### src/rtl/led_pwm_fader.sv
`default_nettype none
// ============================================================================
// Module      : led_pwm_fader
// Description : Per-LED PWM brightness ramp toward an on/off target, paced by
//               an external step pulse, driving board LED pins directly.
// Revision    : 1.0 - initial release
// ============================================================================
module led_pwm_fader #(
    parameter int NUM_LEDS   = 6,
    parameter int PWM_BITS   = 8,
    parameter int STEP       = 16,
    parameter int ACTIVE_LOW = 1
) (
    input  logic                clk,
    input  logic                rst_n,
    input  logic                step,
    input  logic [NUM_LEDS-1:0] target,
    output logic [NUM_LEDS-1:0] led_output,
    output logic                pwm_wrap,
    output logic                busy
);

    localparam logic [PWM_BITS-1:0] c_max  = '1;
    localparam logic [PWM_BITS-1:0] c_zero = '0;
    localparam logic [PWM_BITS-1:0] c_one  = {{(PWM_BITS-1){1'b0}}, 1'b1};
    localparam logic [PWM_BITS:0]   c_step = (PWM_BITS+1)'(STEP);
    localparam logic                c_pol  = (ACTIVE_LOW != 0);
    localparam logic [NUM_LEDS-1:0] c_dark = {NUM_LEDS{c_pol}};

    logic [PWM_BITS-1:0]                r_pwm_cnt;
    logic                               r_pwm_wrap;
    logic [NUM_LEDS-1:0]                r_led;
    logic [NUM_LEDS-1:0][PWM_BITS-1:0]  r_bright;
    logic [NUM_LEDS-1:0][PWM_BITS-1:0]  r_duty;

    logic [NUM_LEDS-1:0][PWM_BITS-1:0]  w_next_bright;
    logic [NUM_LEDS-1:0]                w_on;
    logic [NUM_LEDS-1:0]                w_ne;
    logic                               w_period_end;

    assign w_period_end = (r_pwm_cnt == c_max);

    generate
        for (genvar i = 0; i < NUM_LEDS; i++) begin : g_led
            logic [PWM_BITS-1:0] w_tgt;
            logic [PWM_BITS:0]   w_sum;
            logic [PWM_BITS:0]   w_diff;
            logic [PWM_BITS-1:0] w_up;
            logic [PWM_BITS-1:0] w_down;

            assign w_tgt  = target[i] ? c_max : c_zero;
            // Extra MSB catches overflow on the way up and borrow on the way down.
            assign w_sum  = {1'b0, r_bright[i]} + c_step;
            assign w_diff = {1'b0, r_bright[i]} - c_step;
            assign w_up   = w_sum[PWM_BITS]  ? c_max  : w_sum[PWM_BITS-1:0];
            assign w_down = w_diff[PWM_BITS] ? c_zero : w_diff[PWM_BITS-1:0];

            assign w_next_bright[i] = (r_bright[i] < w_tgt) ? w_up   :
                                      (r_bright[i] > w_tgt) ? w_down : r_bright[i];
            assign w_ne[i] = (r_bright[i] != w_tgt);
            // Full-scale duty is forced on so the LED never blinks at cnt==MAX.
            assign w_on[i] = (r_duty[i] == c_max) || (r_pwm_cnt < r_duty[i]);
        end
    endgenerate

    always_ff @(posedge clk) begin
        if (!rst_n) begin
            r_pwm_cnt  <= c_zero;
            r_pwm_wrap <= 1'b0;
            r_led      <= c_dark;
            r_bright   <= '0;
            r_duty     <= '0;
        end else begin
            r_pwm_cnt  <= r_pwm_cnt + c_one;
            r_pwm_wrap <= w_period_end;
            r_led      <= w_on ^ c_dark;
            if (step) begin
                r_bright <= w_next_bright;
            end
            // Duty only changes at the period boundary, so no partial periods.
            if (w_period_end) begin
                r_duty <= r_bright;
            end
        end
    end

    assign led_output = r_led;
    assign pwm_wrap   = r_pwm_wrap;
    assign busy       = |w_ne;

endmodule
`default_nettype wire

### config.mk
export PLATFORM = asap7
export DESIGN_NAME = led_pwm_fader
export DESIGN_NICKNAME = d
export VERILOG_FILES = /design/src/rtl/led_pwm_fader.sv
export SDC_FILE = /design/constraint.sdc
export NUM_CORES = 1
export LEC_CHECK = 0
export ABC_AREA = 1
export BUFFER_PORTS_ARGS = -buffer_cell BUFx2_ASAP7_75t_R
export CORE_UTILIZATION = 55
export CORNER = WC
export CTS_CLUSTER_DIAMETER = 8
export DETAILED_ROUTE_END_ITERATION = 8
export PLACE_DENSITY = 0.77
export SKIP_LAST_GASP = 1
export SYNTH_ARGS = -nofsm -noshare
export SYNTH_HDL_FRONTEND = slang
export SYNTH_SLANG_ARGS = --single-unit
### constraint.sdc
# times in ps, capacitances in fF
create_clock -name clk -period 356 [get_ports clk]
set_clock_uncertainty 5 [all_clocks]
set_input_delay 53.4 -clock clk [delete_from_list [all_inputs] [get_ports clk]]
set_output_delay 53.4 -clock clk [all_outputs]
set_load 2 [all_outputs]
* Yosys cells after proc, flatten, opt, wreduce, memory -nomap -nowiden
Cells that the tools add are included.
Word-level totals: bits of input ports 9, word-level logic and storage cells 109, register bits 111, output and inout bits 8
Cells by class: add/subtract/negate cells 13, $lt $le $gt $ge 18, multiplexer cells 30, eq/ne operators 13, bitwise gates (word level) 1, reductions and logical operators 19
Operator list (count):
- two-way mux 8 bit | 30
- < comparator 8 bit | 12
- equality test 8 bit (second input constant) | 7
- adder 8 x 5 -> 9 bit (second input constant) | 6
- subtractor 8 x 5 -> 9 bit (second input constant) | 6
- > comparator 8 bit | 6
- inequality test 8 bit | 6
- AND reduction 2 bit | 6
- nonzero test 2 bit | 6
- adder 8 x 1 -> 8 bit (second input constant) | 1
- logical OR 1 bit | 6
- inverter 6 bit | 1
- OR reduction 6 bit | 1

* Logic depth before layout (Yosys ltp)
Gate-level depths: netlist of the first run.
depth after elaboration 4, depth in mapped cells 10

* Worst setup path after synthesis of the first run
Ideal clock, no wire load.
path kind register -> register, start reg r_bright[44] in the netlist's numbering, end reg r_bright[45] in the netlist's numbering, clock period less this slack 402.9 ps, setup time 30.0 ps, required time 321.0 ps, arrival 367.9 ps, stages on the path, launching flop included 8, path slack -46.9 ps, cells stage by stage DFFHQNx1 > NOR2x2 > NAND2x2 > OAI21x1 > INVx3 > OAI21x1 > NOR2x1 > NOR2x2
On the way: longest elaborated chain between the ends 4
RTL lines:
- start: declaration | RTL line 33 | logic [NUM_LEDS-1:0][PWM_BITS-1:0] r_bright;
- start signal: assignment | RTL line 78 | r_bright <= w_next_bright;
- subtractor 8 x 5 -> 9 bit | RTL line 54 | assign w_diff = {1'b0, r_bright[i]} - c_step;
- two-way mux 8 bit | RTL line 56 | assign w_down = w_diff[PWM_BITS] ? c_zero : w_diff[PWM_BITS-1:0];
- two-way mux 8 bit | RTL line 59 | (r_bright[i] > w_tgt) ? w_down : r_bright[i];
- two-way mux 8 bit | RTL line 58 | assign w_next_bright[i] = (r_bright[i] < w_tgt) ? w_up :
Several ways; a longest one is shown, not always the timed one. The select of a mux whose other input is x is not followed. A chain may end at the register's enable or synchronous reset.

* Final worst setup path of the first run
start reg r_bright[4] in the netlist's numbering, end out busy
On the way: longest elaborated chain between the ends 2
RTL lines:
- inequality test 8 bit | RTL line 60 | assign w_ne[i] = (r_bright[i] != w_tgt);
- OR reduction 6 bit | RTL line 89 | assign busy = |w_ne;
- end: declaration | RTL line 20 | output logic busy
Every way passes these cells.

==> impl_metrics.tcl, run 1 <==
set metrics [dict create \
    status "complete, but fails checks" \
    violations "setup timing" \
    gp_congestion 0.541 \
    fin_hold_ws_ps 8.08 \
    fmax_ghz 2.06 \
    post_dp_cell_area_sq_um 90.3 \
    p_leak_nw 1330 \
    die_h_um 14.1 \
    postSynthCellCount 672 \
    vdd_drop_max_mv 2.52 \
    grtUsagem2_pct 22.6 \
    via_count 6154 \
    root_buffer "BUFx4" \
    hold_violations 0 \
    drt_iter0_markers 42 \
    pre_cts_ws_ps -31.7 \
    fin_area_sq_um 102 \
    maxSlewViolCount 0 \
    final_util_pct 71.1 \
    dp.cells 850 \
    synth.distinct_cells 33 \
    dieWidth_um 14.1 \
    clk_pin_slew_ps 39 \
    cts_buffers 9 \
    drive_gt1_share_pct 35.1 \
    hold_buffers 0 \
    die_area_sq_um 198 \
    h-tree-depth 3 \
    grt_usage_pct 10.3 \
    clockBufferDepth 2 \
    tightest_slew_ps 200 \
    min_path_type "input pin to register" \
    syn_avg_cell_area_sq_um 0.120 \
    async_flop_share_pct 0 \
    rows 44 \
    final_cells 914 \
    via_per_inst 6.73 \
    use_m3_pct 23.2 \
    synth-seq-area-share_pct 27.2 \
    routed_wl_um 1630 \
    max_cap_violations 0 \
    grt_overflow 0 \
    synth_comb_area_leader "compound AO/OA/AOI/OAI gates" \
    synthToLayoutAreaGrowth_pct 26.5 \
    wire_per_inst_um 1.78 \
    yosysWarningCount 1 \
    cts_tree "done" \
    synth_compound_area_share_pct 32.7 \
    yosys.area.top_type_share_pct 27.2 \
    synth_area_sq_um 80.4 \
    diodes 0 \
    synthAdderAreaFrac_pct 0 \
    yosys.area_share.simple_pct 30.6 \
    rsz0062_at_grt "yes" \
    fin_crit_sh_pct 136 \
    grt_pass1_vias 5988 \
    drcViolationCount 0 \
    synth_seq_cells 75 \
    synthFlopType "DFFHQNx1" \
    coreArea_sq_um 143 \
    relSlewSlack_pct 37.4 \
    grt_pass1_wl_um 2680 \
    synth_xor_area_share_pct 0.399 \
    insertion_delay_ps 94 \
    synth_area_leaders "DFFHQNx1, AOI21x1, OAI21x1" \
    dp_hpwl_um 1140 \
    p_total_uw 564 \
    fin_tns_setup_ps -1396 \
    layout_min_cycle_time_ps 485 \
    power_density_nw_per_um2 5550 \
    cp-end-kind "output port" \
    grt_max_degree 33 \
    start_kind "register" \
    synth.most_common_cell "INVx1" \
    start_util_pct 56.2 \
    use_m4_pct 1.60 \
    syn-num-nets 681 \
    nNetsFinal 830 \
    setup_viol 54 \
    setup_ws_ps -129 \
    synth_commonest_cells "INVx1, NAND2x1, AOI21x1" \
    ioPinCount 17 \
    cp.required_ps 298 \
    nFillCells 626 \
    busiest_layer "M3" \
    criticalPathCategory "register to output port" \
    yosys.area.top_type "DFFHQNx1" \
    detail-route-antenna-nets 0 \
    numClockSinks 75 \
    cp_max_fo 3 \
    firstDrtPassIters 2 \
    portBuffers 16 \
    cp.arrival_ps 427 \
]
[worst max-delay path: stages (launching register included)]
cell	delay (ps)
DFFHQNx1	97
NOR2x1	34
NAND2x1	35
INVx2	18
NAND2x1	19
AOI21x1	24
INVx1	26
NOR2x1	23
NAND3x1	22
BUFx3	33
[per-layer routing]
metal  wire length (um)  vias to the layer above
M1                    -                     2484
M2                  568                     3347
M3                  904                      299
M4                  135                       24
M5                   19                        0
M6                    0                        0
M7                    0                        -
[final timing paths]
check / from / end / slack, ps / depth (start not counted)
worst max-delay path: r_bright[4] / busy / -129 / 9
worst min-delay path: target[2] / r_bright[18] / 8 / 4
worst max register to register: r_bright[29] / r_bright[28] / -73 / 11
worst min register to register: r_bright[18] / r_bright[18] / 86 / 1
[sequential cells by signal, summed over array words and instances, names as in the netlist]
name	count
r_bright	30
r_duty	30
r_pwm_cnt	8
led_output	6
pwm_wrap	1
[placed cells by master, fill, tap and decap left out, types with 8 or more instances in the layout]
master,netlist,routed
AND2x2,27,26
AND3x1,8,8
AO21x1,13,13
AO22x1,13,13
AOI21x1,77,77
AOI22x1,8,8
BUFx2,18,119
BUFx3,8,30
BUFx4,1,9
BUFx6f,1,13
DFFHQNx1,75,74
INVx1,93,88
INVx2,6,9
NAND2x1,82,79
NAND3x1,33,10
NAND3x2,1,24
NOR2x1,62,60
NOR2x2,7,9
OA21x2,15,15
OAI21x1,76,76
OAI22x1,8,8
OR3x1,8,8
[logic make-up after synthesis]
family          Yosys count
xor+xnor                  2
flops                    75
buf+inv                 133
compound gates          220
simple gates            242
[cell type report]
| type | instances | area [sq um] | area share (%) |
|---|---|---|---|
| well taps | 88 | 2.57 | 2.52 |
| clock inverters | 1 | 0.102 | 0.100 |
| repair buffers | 170 | 15.0 | 14.8 |
| multi-input cells | 464 | 54.7 | 53.8 |
| inverters | 101 | 4.67 | 4.59 |
| clock buffers | 15 | 2.76 | 2.71 |
| flip-flops and latches | 75 | 21.9 | 21.5 |
[what timing repair did]
item,4_1_cts,5_1_grt
cloned,3,0
gates resized for setup,47,20
hold endpoints to repair,0,0
endpoints found under the setup margin,59,64
setup buffers,26,22
pin swaps,33,32
[report_power, final]
group / switching [mW] / leakage [nW] / internal [mW] / total, mW
combinational: 0.0868 / 1070 / 0.0636 / 0.151
clock: 0.0746 / 56.7 / 0.125 / 0.200
sequential: 0.00730 / 199 / 0.205 / 0.213
(Power assumes the default switching activity.)
==> run 2, diff against run 1 <==
- BUFFER_PORTS_ARGS: -buffer_cell BUFx2_ASAP7_75t_R -> -buffer_cell BUFx4_ASAP7_75t_R
- CORE_UTILIZATION: 55 -> 33
- PLACE_DENSITY: 0.77 -> 0.52
==> run 2 against run 1 <==
- worst setup slack improved by 8.9 ps
- final area is 2.4% lower
- power fell by 16%
- cell count grew 1.8%
- the run still ends with setup timing unresolved
- via count fell by 4.8%
- utilization shrank 30 points
- global-route usage fell by 3.8 points
- clock power down 46%
- worst hold slack better by 5.5 ps
- die area grew 56%
==> impl_metrics.tcl, run 2 (synthesized netlist as in run 1, its figures left out) <==
set metrics [dict create \
    portBuffers 16 \
    dp_hpwl_um 1190 \
    via_count 5858 \
    maxSlewViolCount 0 \
    grt_pass1_wl_um 2600 \
    cp-end-kind "output port" \
    pwr-share-seq_pct 44.9 \
    detail-route-antenna-nets 0 \
    grt_overflow 0 \
    nFillCells 1192 \
    p_sw_uw 154 \
    die_area_sq_um 310 \
    start_kind "register" \
    via_per_inst 6.30 \
    p_leak_nw 1270 \
    status "complete, but fails checks" \
    grt_max_degree 32 \
    diodes 0 \
    drt_iter0_markers 103 \
    routed_wl_um 1600 \
    power_density_nw_per_um2 4780 \
    fin_tns_setup_ps -706 \
    synthToLayoutAreaGrowth_pct 23.5 \
    final_common_cell "BUFx2" \
    rsz0062_at_grt "yes" \
    drcViolationCount 0 \
    clk_pin_slew_ps 34 \
    numClockSinks 75 \
    cp.required_ps 298 \
    cp_max_fo 3 \
    grt_pass1_vias 5581 \
    clock_power_share_pct 23.1 \
    nNetsFinal 822 \
    insertion_delay_ps 93 \
    start_util_pct 33.6 \
    dp.cells 871 \
    cts_tree "done" \
    multi_input_area_sq_um 53.2 \
    final_cells 930 \
    layout_min_cycle_time_ps 476 \
    violations "setup timing" \
    fmax_ghz 2.10 \
    tightest_slew_ps 197 \
    internal_power_uw 318 \
    wire_per_inst_um 1.72 \
    clockBufferDepth 2 \
    min_path_type "input pin to register" \
    cp.arrival_ps 418 \
    criticalPathCategory "register to output port" \
    fin_crit_sh_pct 134 \
    max_cap_violations 0 \
    swShare_pct 32.6 \
    vdd_drop_max_mv 1.36 \
    cts_buffers 9 \
    relSlewSlack_pct 38.4 \
    die_h_um 17.6 \
    layout_common_cells "BUFx2, INVx1, NAND2x1" \
    coreArea_sq_um 239 \
    h-tree-depth 3 \
    rows 57 \
    drive_gt1_share_pct 33.3 \
    grt_usage_pct 6.51 \
    gp_congestion 0.561 \
    final-seq-area_sq_um 21.9 \
    comb_power_share_pct 32.0 \
    ioPinCount 17 \
    setup_viol 47 \
    setup_ws_ps -120 \
    firstDrtPassIters 4 \
    top_regs "r_bright x30, r_duty x30, r_pwm_cnt x8" \
    hold_violations 0 \
    root_buffer "BUFx4" \
    dieWidth_um 17.6 \
]
==> run 2: cell count changes in the layout (fill, tap and decap cells not counted), moves of 3 or more <==
cell | before | now
BUFx24 | 3 | 0
NAND3x2 | 24 | 12
BUFx4f | 3 | 0
BUFx6f | 13 | 16
INVx2 | 9 | 12
INVx1 | 88 | 85
BUFx2 | 119 | 103
BUFx3 | 30 | 27
NAND3x1 | 10 | 22
BUFx4 | 9 | 24
==> run 2: routing by layer <==
metal  GRT usage, %  vias to the layer above  wire (um)
M7                0                        -          0
M6                0                        0          0
M5             1.90                        0         32
M4             1.09                       25         56
M3             13.8                      140        828
M2             14.8                     3216        682
M1                -                     2477          -
==> run 2: power groups by stage <==
stage | clock network, mW | registers (mW) | logic, mW
4_1_cts | 0.112 | 0.213 | 0.146
5_1_grt | 0.119 | 0.213 | 0.159
3_3_place_gp | 0 | 0.221 | 0.135
6_report | 0.109 | 0.213 | 0.152
3_5_place_dp | 0 | 0.221 | 0.136
2_1_floorplan | 0 | 0.221 | 0.101
==> run 2: layout make-up <==
cell class / instances / share of cell area [%]
repair buffers: 162 / 14.9
flip-flops and latches: 75 / 22.1
multi-input cells: 464 / 53.7
inverters: 101 / 4.75
well taps: 114 / 3.35
clock buffers: 14 / 1.29
==> run 2: worst paths after layout <==
check                     from      endpoint  slack, ps  cells after the start
setup / recovery  r_bright[39]          busy       -120                      7
hold / removal       target[5]  r_bright[42]         14                      4
setup reg to reg  r_bright[29]  r_bright[28]        -32                      9
hold reg to reg   r_bright[26]  r_bright[26]         87                      1
==> run 2: worst max-delay path, stage by stage (launching register included) <==
cell and delay [ps]:
DFFHQNx1 98, NAND2x1 38, NOR2x1 32, AOI21x1 29, NOR2x1 26, AND2x2 36
NAND3x1 31, BUFx6f 33
==> run 2: stage by stage <==
stage	util (%)	power [mW]	area, sq um	setup WS, ps	hold WS [ps]
after CTS	39.9	0.471	95.5	-125	8.07
final	41.5	0.474	99.2	-120	13.6
after floorplan	-	0.322	80.9	-41.3	76.4
after global placement	38.0	0.356	91.0	-34.6	86.2
after global routing	41.5	0.491	99.2	-142	11.2
after detailed placement	38.0	0.357	91.0	-35.5	87.5
==> run 2: timing repair <==
item / 4_1_cts / 5_1_grt
endpoints found under the hold margin: 2 / 0
hold buffers: 1 / 0
pin swaps: 26 / 28
setup buffers: 22 / 21
resized for setup: 27 / 35
gates cloned: 3 / 1
setup endpoints to repair: 63 / 65
==> run 3, diff against run 2 <==
- CORE_UTILIZATION: 33 -> 41
- PLACE_DENSITY: 0.52 -> 0.61
==> run 3 against run 2 <==
- the run still ends with setup timing unresolved
- cell count fell by 0.32%
- utilization up 10 points
- combinational power hardly changed
- critical path type unchanged
- worst setup slack worse by 5.6 ps
- die area shrank 17%
- sequential cell count stayed put
- sequential power is essentially flat
==> impl_metrics.tcl, run 3 (synthesized netlist as in run 1, its figures left out) <==
set metrics [dict create \
    min_path_cells 4 \
    min_path_type "input pin to register" \
    vdd_drop_max_mv 2.48 \
    grt_pass1_vias 5698 \
    wire_per_inst_um 1.67 \
    reg2reg_slack_ps -51 \
    cts_tree "done" \
    start_util_pct 41.9 \
    dp_hpwl_um 1150 \
    layout_min_cycle_time_ps 482 \
    nNetsFinal 829 \
    status "complete, but fails checks" \
    drive_gt1_share_pct 32.6 \
    drcViolationCount 0 \
    final_util_pct 51.8 \
    gp_congestion 0.561 \
    clk_pin_slew_ps 40 \
    p_total_uw 532 \
    violations "setup timing" \
    insertion_delay_ps 97 \
    setup_ws_ps -126 \
    die_h_um 16.0 \
    dieWidth_um 16.0 \
    worstPathCellList "NOR2x1, NAND2x1, INVx2, NAND2x1, AOI21x1, AND2x2, NAND3x1, BUFx6f" \
    cts_buffers 9 \
    max_cap_violations 0 \
    pre_cts_ws_ps -40.7 \
    grt_max_degree 32 \
    setup_viol 55 \
    reg2reg_depth 9 \
    die_area_sq_um 256 \
    maxSlewViolCount 0 \
    cp.arrival_ps 423 \
    ioPinCount 17 \
    grt_usage_pct 7.53 \
    root_buffer "BUFx4" \
    power_density_nw_per_um2 5350 \
    cp_common_cell "NAND2x1" \
    fin_tns_setup_ps -1320 \
    drt_iter0_markers 55 \
    routed_wl_um 1550 \
    grt_pass1_wl_um 2570 \
    timing.critical_path.slowest_stage_cell "DFFHQNx1" \
    fin_crit_sh_pct 135 \
    clockBufferDepth 2 \
    p_leak_nw 1290 \
    cp-end-kind "output port" \
    portBuffers 16 \
    top_regs "r_bright x30, r_duty x30, r_pwm_cnt x8" \
    layout_common_cells "BUFx2, INVx1, NAND2x1" \
    diodes 0 \
    numClockSinks 75 \
    detail-route-antenna-nets 0 \
    final_common_cell "BUFx2" \
    synthToLayoutAreaGrowth_pct 23.7 \
    firstDrtPassIters 3 \
    nFillCells 984 \
    max_stage_delay_ps 102 \
    start_kind "register" \
    cp.required_ps 298 \
    via_per_inst 6.47 \
    hold_violations 0 \
    cp_max_fo 3 \
    via_count 5996 \
    rsz0062_at_grt "yes" \
    fmax_ghz 2.08 \
    grt_overflow 0 \
    tightest_slew_ps 200 \
    coreArea_sq_um 192 \
    h-tree-depth 3 \
    criticalPathCategory "register to output port" \
    rows 51 \
    relSlewSlack_pct 37.6 \
]
run 3: critical path, delay by kind of cell (launching register included):
family / cells / cell delay (ps)
AOI/OAI and AO/OA: 1 / 21
buffers and inverters: 2 / 49
DFF: 1 / 102
and+or+nand+nor: 5 / 155
run 3: layout make-up:
type / count / area, sq um / share of cell area (%)
timing repair buffer: 169 / 15.3 / 15.4
clock buffer: 11 / 1.79 / 1.80
multi-input combinational: 464 / 52.3 / 52.7
clock inverter: 5 / 0.467 / 0.469
tap: 102 / 2.97 / 2.99
sequential: 75 / 21.9 / 22.0
inverter: 101 / 4.64 / 4.67
run 3: power by group:
| group | switching [mW] | internal, mW | leakage (nW) | total [mW] |
|---|---|---|---|---|
| sequential | 0.00707 | 0.205 | 199 | 0.212 |
| clock | 0.0798 | 0.0862 | 42.4 | 0.166 |
| combinational | 0.0842 | 0.0685 | 1050 | 0.154 |
run 3: what timing repair did:
action                                  CTS  global route
hold buffers                              0             0
setup buffers                            27            19
hold endpoints to repair                  0             0
endpoints found under the setup margin   64            69
gates cloned                              3             0
pin swaps                                29            33
resized for setup                        27            19
run 3: path summary, 6_finish.rpt:
| kind | start | to |
|---|---|---|
| setup reg to reg | r_bright[45] | r_bright[44] |
| hold / removal | target[5] | r_bright[42] |
| setup / recovery | r_bright[28] | busy |
| hold reg to reg | r_bright[18] | r_bright[18] |
run 3: metrics by stage:
step                hold WS, ps  cells  area (sq um)
floorplan                  76.4    672          80.9
global placement           86.2    869          91.8
detailed placement         88.3    869          91.8
CTS                        7.16    915          97.4
global route               6.05    927          99.4
finish                     11.4    927          99.4
run 3: per-layer routing:
layer  share of wire [%]  vias to the layer above  GRT usage (%)  routed length, um
M7                     0                        -              0                  0
M6                     0                        0              0                  0
M5                   1.7                        0           1.87                 27
M4                   4.3                       26           1.36                 67
M3                    53                      173           16.0                824
M2                    41                     3299           17.0                632
M1                     -                     2498              -                  -
